`src/rtl/vit_ctrl_if.sv`:
```
// Handshake bundle between the Viterbi frame sequencer and its symbol source / datapath.
// The master modport is the controller side, and the slave modport is the environment side.
interface vit_ctrl_if #(
  parameter int AW = 6
);
  logic          in_valid;
  logic          in_ready;
  logic [1:0]    rx_pair;
  logic          frame_end;
  logic [1:0]    bmc_rx;
  logic          acs_en;
  logic          acs_init;
  logic          pm_norm;
  logic          surv_wr_en;
  logic [AW-1:0] surv_wr_addr;
  logic          tb_rd_en;
  logic [AW-1:0] tb_rd_addr;
  logic          tb_first;
  logic          tb_ready;
  logic          tb_done;
  logic          frame_err;
  logic          busy;

  modport master (
    input  in_valid, rx_pair, frame_end, tb_ready,
    output in_ready, bmc_rx, acs_en, acs_init, pm_norm, surv_wr_en, surv_wr_addr,
           tb_rd_en, tb_rd_addr, tb_first, tb_done, frame_err, busy
  );

  modport slave (
    output in_valid, rx_pair, frame_end, tb_ready,
    input  in_ready, bmc_rx, acs_en, acs_init, pm_norm, surv_wr_en, surv_wr_addr,
           tb_rd_en, tb_rd_addr, tb_first, tb_done, frame_err, busy
  );
endinterface

```
`src/rtl/vit_ctrl.sv`:
```
// Viterbi frame sequencer: feeds symbols to BMC/ACS/survivor memory, then walks traceback backwards.
// Optional path-metric normalization pulses are enabled by defining VIT_CTRL_NORM_EN.
module vit_ctrl #(
  parameter int FRAME_MAX   = 64,
  parameter int NORM_PERIOD = 8
) (
  input logic       clk,
  input logic       rst,
  vit_ctrl_if.master bus
);
  localparam int AW = $clog2(FRAME_MAX);

  typedef enum logic [1:0] {S_IDLE, S_RUN, S_DRAIN, S_TRACE} state_e;

  state_e        state_q, state_d;
  logic [AW-1:0] idx_q, idx_d;
  logic [AW-1:0] last_idx_q, last_idx_d;
  logic [1:0]    bmc_rx_q, bmc_rx_d;
  logic          acs_en_q, acs_en_d;
  logic          acs_init_q, acs_init_d;
  logic          pm_norm_q, pm_norm_d;
  logic          surv_wr_en_q, surv_wr_en_d;
  logic [AW-1:0] surv_wr_addr_q, surv_wr_addr_d;
  logic          tb_rd_en_q, tb_rd_en_d;
  logic [AW-1:0] tb_rd_addr_q, tb_rd_addr_d;
  logic          tb_first_q, tb_first_d;
  logic          tb_done_q, tb_done_d;
  logic          frame_err_q, frame_err_d;

  logic in_ready;
  logic accept;
  logic at_max;
  logic last_sym;

  assign in_ready = (state_q == S_IDLE) || (state_q == S_RUN);
  assign accept   = bus.in_valid & in_ready;
  assign at_max   = (idx_q == AW'(FRAME_MAX - 1));
  assign last_sym = bus.frame_end | at_max;

  always_comb begin
    state_d        = state_q;
    idx_d          = idx_q;
    last_idx_d     = last_idx_q;
    bmc_rx_d       = bmc_rx_q;
    acs_en_d       = 1'b0;
    acs_init_d     = 1'b0;
    surv_wr_en_d   = 1'b0;
    surv_wr_addr_d = surv_wr_addr_q;
    tb_rd_en_d     = tb_rd_en_q;
    tb_rd_addr_d   = tb_rd_addr_q;
    tb_first_d     = tb_first_q;
    tb_done_d      = 1'b0;
    frame_err_d    = 1'b0;

    case (state_q)
      S_IDLE, S_RUN: begin
        if (accept) begin
          bmc_rx_d       = bus.rx_pair;
          acs_en_d       = 1'b1;
          surv_wr_en_d   = 1'b1;
          surv_wr_addr_d = idx_q;
          acs_init_d     = (idx_q == '0);
          last_idx_d     = idx_q;
          frame_err_d    = at_max & ~bus.frame_end;
          // idx returns to 0 on the last symbol so it is ready for the next frame and never wraps
          if (last_sym) begin
            state_d = S_DRAIN;
            idx_d   = '0;
          end else begin
            state_d = S_RUN;
            idx_d   = idx_q + 1'b1;
          end
        end
      end
      S_DRAIN: begin
        state_d      = S_TRACE;
        tb_rd_en_d   = 1'b1;
        tb_rd_addr_d = last_idx_q;
        tb_first_d   = 1'b1;
      end
      S_TRACE: begin
        if (tb_rd_en_q && bus.tb_ready) begin
          tb_first_d = 1'b0;
          if (tb_rd_addr_q == '0) begin
            tb_rd_en_d = 1'b0;
            tb_done_d  = 1'b1;
            state_d    = S_IDLE;
          end else begin
            tb_rd_addr_d = tb_rd_addr_q - 1'b1;
          end
        end
      end
      default: state_d = S_IDLE;
    endcase
  end

`ifdef VIT_CTRL_NORM_EN
  localparam int NW = (NORM_PERIOD > 1) ? $clog2(NORM_PERIOD) : 1;

  logic [NW-1:0] norm_cnt_q, norm_cnt_d;
  logic [NW-1:0] norm_cur;

  // The counter restarts with each frame, so the first symbol accepted from IDLE counts as 0
  always_comb begin
    norm_cur   = (state_q == S_IDLE) ? '0 : norm_cnt_q;
    norm_cnt_d = norm_cnt_q;
    pm_norm_d  = 1'b0;
    if (accept) begin
      pm_norm_d  = (norm_cur == NW'(NORM_PERIOD - 1));
      norm_cnt_d = pm_norm_d ? '0 : norm_cur + 1'b1;
    end
  end

  always_ff @(posedge clk or negedge rst) begin
    if (!rst) norm_cnt_q <= '0;
    else      norm_cnt_q <= norm_cnt_d;
  end
`else
  assign pm_norm_d = 1'b0;
`endif

  always_ff @(posedge clk or negedge rst) begin
    if (!rst) begin
      state_q        <= S_IDLE;
      idx_q          <= '0;
      last_idx_q     <= '0;
      bmc_rx_q       <= '0;
      acs_en_q       <= 1'b0;
      acs_init_q     <= 1'b0;
      pm_norm_q      <= 1'b0;
      surv_wr_en_q   <= 1'b0;
      surv_wr_addr_q <= '0;
      tb_rd_en_q     <= 1'b0;
      tb_rd_addr_q   <= '0;
      tb_first_q     <= 1'b0;
      tb_done_q      <= 1'b0;
      frame_err_q    <= 1'b0;
    end else begin
      state_q        <= state_d;
      idx_q          <= idx_d;
      last_idx_q     <= last_idx_d;
      bmc_rx_q       <= bmc_rx_d;
      acs_en_q       <= acs_en_d;
      acs_init_q     <= acs_init_d;
      pm_norm_q      <= pm_norm_d;
      surv_wr_en_q   <= surv_wr_en_d;
      surv_wr_addr_q <= surv_wr_addr_d;
      tb_rd_en_q     <= tb_rd_en_d;
      tb_rd_addr_q   <= tb_rd_addr_d;
      tb_first_q     <= tb_first_d;
      tb_done_q      <= tb_done_d;
      frame_err_q    <= frame_err_d;
    end
  end

  assign bus.in_ready     = in_ready;
  assign bus.busy         = (state_q != S_IDLE);
  assign bus.bmc_rx       = bmc_rx_q;
  assign bus.acs_en       = acs_en_q;
  assign bus.acs_init     = acs_init_q;
  assign bus.pm_norm      = pm_norm_q;
  assign bus.surv_wr_en   = surv_wr_en_q;
  assign bus.surv_wr_addr = surv_wr_addr_q;
  assign bus.tb_rd_en     = tb_rd_en_q;
  assign bus.tb_rd_addr   = tb_rd_addr_q;
  assign bus.tb_first     = tb_first_q;
  assign bus.tb_done      = tb_done_q;
  assign bus.frame_err    = frame_err_q;
endmodule

```
`src/flat_wrapper.sv`:
```
// flat-port wrapper written by rule: the top's interface ports become plain ports
module vit_ctrl_flat 
#(
  parameter int FRAME_MAX   = 64,
  parameter int NORM_PERIOD = 8
)
  (clk, rst, bus_in_valid, bus_rx_pair, bus_frame_end, bus_tb_ready, bus_in_ready, bus_bmc_rx, bus_acs_en, bus_acs_init, bus_pm_norm, bus_surv_wr_en, bus_surv_wr_addr, bus_tb_rd_en, bus_tb_rd_addr, bus_tb_first, bus_tb_done, bus_frame_err, bus_busy);
  vit_ctrl_if #(.AW(6)) bus_i ();
  input logic clk;
  input logic rst;
  input wire logic [$bits(bus_i.in_valid)-1:0] bus_in_valid;
  input wire logic [$bits(bus_i.rx_pair)-1:0] bus_rx_pair;
  input wire logic [$bits(bus_i.frame_end)-1:0] bus_frame_end;
  input wire logic [$bits(bus_i.tb_ready)-1:0] bus_tb_ready;
  output wire logic [$bits(bus_i.in_ready)-1:0] bus_in_ready;
  output wire logic [$bits(bus_i.bmc_rx)-1:0] bus_bmc_rx;
  output wire logic [$bits(bus_i.acs_en)-1:0] bus_acs_en;
  output wire logic [$bits(bus_i.acs_init)-1:0] bus_acs_init;
  output wire logic [$bits(bus_i.pm_norm)-1:0] bus_pm_norm;
  output wire logic [$bits(bus_i.surv_wr_en)-1:0] bus_surv_wr_en;
  output wire logic [$bits(bus_i.surv_wr_addr)-1:0] bus_surv_wr_addr;
  output wire logic [$bits(bus_i.tb_rd_en)-1:0] bus_tb_rd_en;
  output wire logic [$bits(bus_i.tb_rd_addr)-1:0] bus_tb_rd_addr;
  output wire logic [$bits(bus_i.tb_first)-1:0] bus_tb_first;
  output wire logic [$bits(bus_i.tb_done)-1:0] bus_tb_done;
  output wire logic [$bits(bus_i.frame_err)-1:0] bus_frame_err;
  output wire logic [$bits(bus_i.busy)-1:0] bus_busy;
  assign bus_i.in_valid = bus_in_valid;
  assign bus_i.rx_pair = bus_rx_pair;
  assign bus_i.frame_end = bus_frame_end;
  assign bus_i.tb_ready = bus_tb_ready;
  assign bus_in_ready = bus_i.in_ready;
  assign bus_bmc_rx = bus_i.bmc_rx;
  assign bus_acs_en = bus_i.acs_en;
  assign bus_acs_init = bus_i.acs_init;
  assign bus_pm_norm = bus_i.pm_norm;
  assign bus_surv_wr_en = bus_i.surv_wr_en;
  assign bus_surv_wr_addr = bus_i.surv_wr_addr;
  assign bus_tb_rd_en = bus_i.tb_rd_en;
  assign bus_tb_rd_addr = bus_i.tb_rd_addr;
  assign bus_tb_first = bus_i.tb_first;
  assign bus_tb_done = bus_i.tb_done;
  assign bus_frame_err = bus_i.frame_err;
  assign bus_busy = bus_i.busy;
  vit_ctrl #(.FRAME_MAX(FRAME_MAX), .NORM_PERIOD(NORM_PERIOD)) u_core (.clk(clk), .rst(rst), .bus(bus_i));
endmodule
```
`config.mk`:
```
export PLATFORM = asap7
export DESIGN_NAME = vit_ctrl_flat
export DESIGN_NICKNAME = d
export VERILOG_FILES = /design/src/rtl/vit_ctrl_if.sv /design/src/rtl/vit_ctrl.sv /design/src/flat_wrapper.sv
export SDC_FILE = /design/constraint.sdc
export NUM_CORES = 1
export LEC_CHECK = 0
export ABC_AREA = 1
export BUFFER_PORTS_ARGS = -buffer_cell BUFx3_ASAP7_75t_R
export CAP_MARGIN = 0
export CORE_MARGIN = 1
export CORE_UTILIZATION = 56
export CORNER = BC
export CTS_CLUSTER_SIZE = 8
export DETAILED_ROUTE_END_ITERATION = 16
export PLACE_DENSITY = 0.88
export REMOVE_ABC_BUFFERS = 1
export SYNTH_ARGS = -nofsm -noshare
export SYNTH_HDL_FRONTEND = slang
export SYNTH_SLANG_ARGS = --single-unit
```
`constraint.sdc`:
```
# times in ps, capacitances in fF
create_clock -name clk -period 220 [get_ports clk]
set_clock_uncertainty 15 [all_clocks]
set_input_delay 22 -clock clk [delete_from_list [all_inputs] [get_ports clk]]
set_output_delay 22 -clock clk [all_outputs]
set_load 0.5 [all_outputs]
```
==> metrics.txt, run 1 <==
M3 routed WL 192 um; most frequent CP cell OAI21x1; nets 245; post-synthesis average cell area 0.137 um^2; period utilization between 90 and 100%; HPWL Detailed 287 um; Vias/cell 5.50; top post-synthesis cells by area DFFASRHQNx1 (46%), NOR2x1 (7.3%), INVx1 (6.5%), NAND2x1 (6.1%), OAI21x1 (5.6%); final hold vios 6; crit end category flip-flop; DIE AREA a little over 70 um^2; R2R Path Start u_core.state_q[1]; routed len/inst around 1.3 um; root buf cell BUFx2; global-route congestion overflow total 0; WL M2 125 um; setup TNS 0 ps; detailed-router iteration count before antenna repair 2; area used by multi-input combinational logic 9.84 um^2; total CTS buffers 3; final worst path period need between 200 and 250 ps; status finished with violations; WHS -2.20 ps; Die W ~8.4 um; Clock Latency Late Sink 38 ps; PortBufs 29; final slew viol count 0; layout cell share with drive strength beyond 1 27.1%; unrepaired setup endpoints after global routing false; CTS tree built; DRC Markers 0; Hold Crit Class in2async; final RePlAce weighted congestion 0.490; maximum vdd drop 3.14 mV; reg-to-reg slack, setup 8 ps; first-pass GRT wire length around 640 um; CP max stage delay 73 ps; largest area contributor in the netlist DFFASRHQNx1; final setup vio count 0; Clock Pin Slew Worst Setup and Hold Paths 32 ps; synthesized flop and latch total 28; Antenna Violating Nets Remaining 0; CTS HTree Levels 1; Reg area 10.6 um^2; Cells after Synth 167; Critical path origin u_core.state_q[1]; CP max-delay cell DFFASRHQNx1; Synth Warn # 1; via count 1550; Syn-to-layout area delta 25.5%; failing checks negative hold slack; Starting Density 58.3%; share of Yosys cell area claimed by the top area cell type roughly 46%; largest net degree at the start of global routing 29; Die Ht around 8.4 um; Worst Max-Slew Pin Slew 90.6 ps; wire length on M4 31 um; core area 39.2 um^2; post-synthesis sequential area ratio a little under half; # fillers between 200 and 250; worst path cell trace INVx2, OAI21x1, AOI21x1, NAND2x1, OAI21x1; Iteration-0 DRC Markers 34; row count 23; P_leak between 15 and 20 nW; max_slew headroom 71.7%; kind of critical path reg2reg; CTS sink cnt 28; gr usage total 7.17%; I/O Pins 31; CP max FO 10; final wirelength 371 um; Max Cap Viol 0; vias in the first global route 1582; ant diodes 0; Critical Path AT 220 ps; Worst Path Required ~230 ps; Mapped Area about 23 um^2; Netlist cell types 27; Max Fclk 4.73 GHz; power per cell area 7170 nW/um^2; deepest clock path buffer count 2; Worst setup SP type flip-flop
-- layout make-up --
type                            instances  share of cell area [%]
Clock buffer                            3                   0.761
Inverter                               37                    5.89
Multi-Input combinational cell         94                    34.3
Sequential cell                        28                    37.0
Tap cell                               46                    4.67
Tie cell                               29                    4.42
Timing Repair Buffer                   45                    13.0
-- cell families (layout without fill, tap and decap cells) --
group | after synthesis | after routing | share of synthesized area, %
xor gates and xnor gates | 4 | 4 | 2.80
DFF | 28 | 28 | 46.4
buffers and inverters | 43 | 85 | 10.3
other | 2 | 29 | 0.382
and+or+nand+nor | 53 | 53 | 23.1
AOI/OAI and AO/OA | 37 | 37 | 17.1
-- registers in the layout, summed over array words and instances (netlist names) --
name,flops
u_core.bus.surv_wr_addr,6
u_core.bus.tb_rd_addr,6
u_core.state_q,2
u_core.bus.bmc_rx,2
u_core.bus.surv_wr_en,1
u_core.bus.tb_done,1
u_core.idx_q,6
u_core.bus.frame_err,1
u_core.bus.acs_init,1
u_core.bus.tb_first,1
u_core.bus.tb_rd_en,1
-- metrics by stage --
| stage | cells | util [%] | setup slack (ps) | total power [mW] | area (um^2) |
|---|---|---|---|---|---|
| 6_report | 282 | 73.2 | 8.38 | 0.206 | 28.7 |
| 5_1_grt | 282 | 73.2 | 2.63 | 0.211 | 28.7 |
| 4_1_cts | 282 | 73.2 | 10.8 | 0.207 | 28.7 |
| 3_3_place_gp | 266 | 70.2 | 20.9 | 0.134 | 27.6 |
| 2_1_floorplan | 188 | - | 6.13 | 0.127 | 23.4 |
| 3_5_place_dp | 266 | 70.2 | 17.1 | 0.134 | 27.6 |
-- power breakdown --
part           leakage, nW  switching (mW)  internal, mW
combinational         13.4          0.0113       0.00561
sequential            3.00               0         0.117
clock                0.130          0.0530        0.0188
-- worst max-delay path: cells and delay by family, from the launching register on --
family / cells / cell delay [ps]
buf+inv: 1 / 20
simple gates: 1 / 15
compound gates: 3 / 71
flops: 1 / 73
-- worst paths after layout --
kind / cells past startpoint / end
setup / recovery: 5 / u_core.bus.tb_rd_addr[2]
hold / removal: 3 / u_core.bus.bmc_rx[1]
setup reg to reg: 5 / u_core.bus.tb_rd_addr[2]
hold reg to reg: 1 / u_core.bus.tb_rd_addr[3]
max in group asynchronous: 3 / u_core.bus.tb_rd_addr[3]
min in group clk: 4 / u_core.bus.frame_err
-- cells in the mapped netlist --
master / number
INVx4: 1
XNOR2x2: 1
OAI22x1: 1
NOR2x1: 19
TIEHIx1: 1
XOR2x2: 3
INVx1: 34
OA22x2: 1
AOI21x1: 7
AND4x1: 1
NAND3x1: 2
BUFx6f: 3
INVx2: 2
AND2x4: 1
OAI21x1: 11
NAND2x1: 16
NAND2x2: 1
OA21x2: 3
AO21x1: 14
BUFx2: 3
TIELOx1: 1
NOR3x1: 3
NOR2x2: 2
DFFASRHQNx1: 28
AND3x1: 6
AND5x1: 1
AND2x2: 1
-- placed cells by master (no fill, tap or decap), types with 2 or more instances in the layout --
cell,Yosys,final
NOR3x1,3,3
DFFASRHQNx1,28,28
BUFx3,0,32
OA21x2,3,3
XOR2x2,3,3
NOR2x1,19,19
AO21x1,14,14
OAI21x1,11,11
NOR2x2,2,2
INVx1,34,34
NAND2x1,16,16
AND3x1,6,6
TIEHIx1,1,28
NAND3x1,2,2
AOI21x1,7,7
INVx2,2,2
BUFx2,3,16
-- per-layer routing --
layer  global-route usage, %  vias up  part of all wire (%)
M1                         -      620                     -
M2                      13.5      834                    34
M4                      1.44       23                   8.4
M7                         0        -                     0
M6                         0        0                     0
M5                      3.65        0                   5.9
M3                      16.3       73                    52
-- repair_timing --
action / CTS / global route
hold endpoints to repair: 38 / 0
setup buffers: 0 / 0
hold buffers: 13 / 0
resized for setup: 0 / 0
(Power assumes the default switching activity.)
==> inputs of run 2 (changes only) <==
Settings changed: CORE_ASPECT_RATIO set to 0.6.
==> run 2 against run 1 <==
Net effect: the flow now finishes without violations; via count increased by 0.13%; first-iteration DRC count decreased by 8.8%; die area increased by 1.2%; wire length increased by 3.2%; maximum frequency increased by 0.67%; critical path depth increased by 1; global-route usage increased by 0.11 points; worst setup slack improved by 1.4 ps; clock power increased by 12%; sequential cell count unchanged; total power increased by 4.4%; cell count decreased by 2.5%.
==> metrics.txt, run 2 (same netlist as run 1, synthesis figures left out) <==
status finished, final reports clean (was finished with violations); Hold Crit Class in2reg (was in2async); CP max-delay cell DFFASRHQNx1 (unchanged); Iteration-0 DRC Markers 31 (was 34); total CTS buffers 3 (unchanged); Worst Path Required 234 ps (was 228 ps); DIE AREA 71.3 um^2 (was 70.4 um^2); Clock Latency Late Sink 39 ps (was 38 ps); P_leak 16.7 nW (was 16.5 nW); row count 18 (was 23); CP max stage delay 73 ps (about the same); power per cell area 7510 nW/um^2 (was 7170 nW/um^2); first-pass GRT wire length 662 um (was 642 um); DRC Markers 0 (unchanged); M3 routed WL 178 um (was 192 um); most frequent cells in the layout INVx1 (34), BUFx3 (32), DFFASRHQNx1 (28), TIEHIx1 (28), NOR2x1 (19) (unchanged); final setup vio count 0 (unchanged); detailed-router iteration count before antenna repair 4 (was 2); gr usage total 7.28% (was 7.17%); DP Worst Slack 16.8 ps (was 17.1 ps); deepest clock path buffer count 2 (unchanged); via count 1552 (was 1550); WHS 3.08 ps (was -2.20 ps); CTS HTree Levels 1 (unchanged); largest net degree at the start of global routing 29 (unchanged); CTS sink cnt 28 (unchanged); reg2reg path depth 6 (was 5); Worst Max-Slew Pin Slew 90.1 ps (was 90.6 ps); final wirelength 383 um (was 371 um); root buf cell BUFx2 (unchanged); Die Ht 6.95 um (was 8.39 um); final worst path period need 210 ps (was 212 ps); Starting Density 57.4% (was 58.3%); R2R Path End u_core.state_q[1] (was u_core.bus.tb_rd_addr[2]); final RePlAce weighted congestion 0.527 (was 0.490); core area 39.9 um^2 (was 39.2 um^2); Vias/cell 5.64 (was 5.50); Max Fclk 4.76 GHz (was 4.73 GHz); period utilization 95.5% (was 96.2%); WL M2 148 um (was 125 um); cts repair resizes 0 (unchanged); kind of critical path reg2reg (unchanged); Antenna Violating Nets Remaining 0 (unchanged); CP max FO 8 (was 10); commonest non-fill, non-tap cell in the layout INVx1 (unchanged); CTS tree built (unchanged); reg-to-reg slack, setup 10 ps (was 8 ps); Clock Pin Slew Worst Setup and Hold Paths 33 ps (was 32 ps); Die W 10.3 um (was 8.39 um); final hold vios 0 (was 6); Buf+Inv Stages, Crit Path 2 (was 1); crit end category flip-flop (unchanged); hold wc startpoint bus_frame_end; final slew viol count 0 (unchanged); hold worst-path end u_core.bus.frame_err; PortBufs 29 (unchanged); Critical Path AT 225 ps (was 220 ps); global-route congestion overflow total 0 (unchanged); wire length on M4 47 um (was 31 um); vias in the first global route 1507 (was 1582); R2R Path Start u_core.state_q[1] (unchanged); final worst setup slack 9.79 ps (was 8.38 ps); routed len/inst 1.39 um (was 1.32 um); nets 247 (was 245); Hold Path Stages 4; max_slew headroom 71.9% (was 71.7%); Syn-to-layout area delta 25.2% (was 25.5%); Crit path max-delay family flip-flops (unchanged); worst path cell trace NOR2x1, INVx2, AOI21x1, OAI21x1, NAND3x1, BUFx2 (was INVx2, OAI21x1, AOI21x1, NAND2x1, OAI21x1); Worst setup SP type flip-flop (unchanged); Max Cap Viol 0 (unchanged); layout cell share with drive strength beyond 1 28.0% (was 27.1%); I/O Pins 31 (unchanged); HPWL Detailed 287 um (about the same); ant diodes 0 (unchanged); setup TNS 0 ps (unchanged); maximum vdd drop 3.85 mV (was 3.14 mV); unrepaired setup endpoints after global routing false (unchanged)
run 2: cell types whose count changed in the layout (fill, tap and decap cells not counted):
| cell | before | now |
|---|---|---|
| INVx3 | 0 | 1 |
| BUFx2 | 16 | 18 |
run 2: cell type report:
type / instances / area [um^2]
tap: 36 / 1.05
multi-input combinational: 94 / 9.84
sequential: 28 / 10.6
timing repair buffer: 47 / 3.89
tie: 29 / 1.27
clock buffer: 3 / 0.219
fill: 220 / 11.2
clock inverter: 1 / 0.0729
inverter: 37 / 1.69
run 2: power by group:
part	switching (mW)	internal [mW]
clock	0.0588	0.0216
combinational	0.0115	0.00591
sequential	0	0.117
total	0.0702	0.145
run 2: worst max-delay path by stage:
stage,startpoint,endpoint,slack (ps),depth (start not counted)
after floorplan,u_core.state_q[1],u_core.bus.tb_rd_addr[3],6,4
after global placement,u_core.state_q[1],u_core.bus.tb_rd_addr[1],20,5
after detailed placement,u_core.state_q[1],u_core.bus.tb_rd_addr[5],17,5
after CTS,u_core.state_q[1],u_core.state_q[1],12,6
after global routing,u_core.state_q[1],u_core.state_q[1],3,6
final,u_core.state_q[1],u_core.state_q[1],10,6
run 2: layer usage:
| metal | global-route usage [%] | vias up | part of all wire, % |
|---|---|---|---|
| M5 | 1.68 | 0 | 2.1 |
| M2 | 17.6 | 808 | 39 |
| M7 | 0 | - | 0 |
| M6 | 0 | 0 | 0 |
| M1 | - | 625 | - |
| M4 | 3.12 | 14 | 12 |
| M3 | 13.6 | 105 | 46 |
run 2: what timing repair did:
| action | 4_1_cts | 5_1_grt |
|---|---|---|
| setup endpoints to repair | 0 | 0 |
| endpoints found under the hold margin | 40 | 0 |
| setup buffers | 0 | 0 |
| hold buffers | 15 | 0 |
run 2: worst register-to-register path: stages (launching register included):
cell,delay (ps)
DFFASRHQNx1,73
NOR2x1,31
INVx2,25
AOI21x1,22
OAI21x1,11
NAND3x1,10
BUFx2,15
run 2: through the flow:
stage | cells | power [mW] | utilization [%] | area, um^2
floorplan | 188 | 0.127 | - | 23.4
global placement | 256 | 0.134 | 68.3 | 27.3
detailed placement | 256 | 0.134 | 68.3 | 27.3
CTS | 275 | 0.216 | 71.8 | 28.6
global route | 275 | 0.222 | 71.8 | 28.6
finish | 275 | 0.215 | 71.8 | 28.6
==> inputs of run 3 (changes only) <==
Settings changed: PLACE_DENSITY 0.88 to 0.81.
==> run 3 against run 2 <==
Net effect: wire length decreased by 0.26%; clock-buffer cell count increased by 1; die area unchanged; sequential share of layout area about the same; non-clock buffer count decreased by 1; design area increased by 0.10%; clock power increased by 19%; global-route usage decreased by 0.24 points; register-to-register slack got worse by 2 ps; largest cell class unchanged; largest power group unchanged; highest routed layer unchanged.
==> metrics.txt, run 3 (same netlist as run 1, synthesis figures left out) <==
DIE AREA 71.3 um^2 (unchanged); reg-to-reg slack, setup 8 ps (was 10 ps); first-pass GRT wire length 660 um (was 662 um); Max Cap Viol 0 (unchanged); Critical Path AT 222 ps (was 225 ps); CTS tree built (unchanged); CTS HTree Levels 1 (unchanged); Critical path origin u_core.state_q[1] (unchanged); Clock Latency Late Sink 38 ps (was 39 ps); Max Fclk 4.71 GHz (was 4.76 GHz); final wirelength 382 um (was 383 um); vias in the first global route 1505 (was 1507); placed cells 256 (unchanged); Die W 10.3 um (unchanged); Worst Setup EP u_core.bus.tb_rd_addr[0] (was u_core.state_q[1]); via count 1591 (was 1552); final worst path period need 212 ps (was 210 ps); routed len/inst 1.39 um (about the same); # fillers 205 (was 220); R2R Path End u_core.bus.tb_rd_addr[0] (was u_core.state_q[1]); Antenna Violating Nets Remaining 0 (unchanged); final slew viol count 0 (unchanged); Worst setup SP type flip-flop (unchanged); max_slew headroom 71.5% (was 71.9%); Vias/cell 5.81 (was 5.64); worst path cell trace INVx2, OAI21x1, AOI21x1, NAND2x1, OAI21x1 (was NOR2x1, INVx2, AOI21x1, OAI21x1, NAND3x1, BUFx2); maximum vdd drop 2.76 mV (was 3.85 mV); Starting Density 57.4% (unchanged); row count 18 (unchanged); final setup vio count 0 (unchanged); CP max FO 10 (was 8); R2R Path Start u_core.state_q[1] (unchanged); final hold vios 0 (unchanged); unrepaired setup endpoints after global routing false (unchanged); kind of critical path reg2reg (unchanged); Iteration-0 DRC Markers 22 (was 31); deepest clock path buffer count 2 (unchanged); nets 246 (was 247); detailed-router iteration count before antenna repair 2 (was 4); Crit path max-delay family flip-flops (unchanged); cts repair resizes 0 (unchanged); crit end category flip-flop (unchanged); I/O Pins 31 (unchanged); Worst Path Required 229 ps (was 234 ps); reg2reg path depth 5 (was 6); CP max-delay cell DFFASRHQNx1 (unchanged); most frequent cells in the layout INVx1 (34), BUFx3 (32), DFFASRHQNx1 (28), TIEHIx1 (28), NOR2x1 (19) (unchanged); Die Ht 6.95 um (unchanged); CP max stage delay 72 ps (was 73 ps); HPWL Detailed 301 um (was 287 um); final RePlAce weighted congestion 0.538 (was 0.527); Reg area 10.6 um^2 (unchanged); gr usage total 7.04% (was 7.28%); Worst Max-Slew Pin Slew 91.1 ps (was 90.1 ps); largest net degree at the start of global routing 29 (unchanged); layout cell share with drive strength beyond 1 27.7% (was 28.0%); ant diodes 0 (unchanged); core area 39.9 um^2 (unchanged); global-route congestion overflow total 0 (unchanged); DRC Markers 0 (unchanged); most frequent CP cell OAI21x1; commonest non-fill, non-tap cell in the layout INVx1 (unchanged); fin cells 274 (was 275); root buf cell BUFx2 (unchanged); total CTS buffers 3 (unchanged); Hold Crit Class in2reg (unchanged); Clock Pin Slew Worst Setup and Hold Paths 33 ps (about the same); Syn-to-layout area delta 25.3% (was 25.2%); Crit path depth 5 (was 6); power per cell area 8030 nW/um^2 (was 7510 nW/um^2); CTS sink cnt 28 (unchanged); PortBufs 29 (unchanged); period utilization 96.5% (was 95.5%); WHS 2.83 ps (was 3.08 ps); Buf+Inv Stages, Crit Path 1 (was 2); status finished, final reports clean (unchanged); P_leak 16.7 nW (about the same); area used by multi-input combinational logic 9.84 um^2 (unchanged); setup TNS 0 ps (unchanged)
==> run 3: changes by cell type in the layout (fill, tap and decap cells not counted), sizes merged <==
cell and delta:
INV -1
==> run 3: power breakdown <==
group	internal (mW)	switching [mW]	leakage, nW
logic	0.00591	0.0114	13.4
clock network	0.0393	0.0564	0.283
registers	0.117	0	3.00
==> run 3: worst min path at each step <==
stage,from,end,slack (ps),cells after the start
CTS,bus_in_valid,u_core.bus.surv_wr_en,2,4
global placement,rst,u_core.idx_q[0],15,1
finish,bus_in_valid,u_core.bus.surv_wr_en,3,4
global route,bus_frame_end,u_core.bus.frame_err,2,4
floorplan,rst,u_core.bus.acs_init,-10,0
detailed placement,rst,u_core.idx_q[1],15,1
==> run 3: final cells by class <==
class                           count  area share [%]
Inverter                           37            5.90
Multi-Input combinational cell     94            34.3
Tie cell                           29            4.42
Clock buffer                        4            1.37
Sequential cell                    28            37.0
Tap cell                           36            3.66
Timing Repair Buffer               46            13.3
==> run 3: through the flow <==
stage | power (mW) | area [um^2] | utilization [%] | setup WS (ps)
floorplan | 0.127 | 23.4 | - | 6.13
global placement | 0.134 | 27.3 | 68.3 | 19.9
detailed placement | 0.134 | 27.3 | 68.3 | 14.9
CTS | 0.231 | 28.7 | 71.9 | 9.87
global route | 0.237 | 28.7 | 71.9 | 2.06
finish | 0.230 | 28.7 | 71.9 | 7.61
==> run 3: worst min-delay path, stage by stage <==
cell and delay, ps:
BUFx2 11, BUFx3 14, NAND2x2 15, INVx4 7
==> run 3: metal layers <==
layer	wire [um]	global-route usage, %
M5	9	1.62
M6	0	0
M4	40	2.83
M7	0	0
M3	184	14.0
M2	148	16.1
==> run 3: repair_timing <==
action	CTS	global route
endpoints found under the hold margin	39	0
hold buffers	14	0
setup buffers	0	0
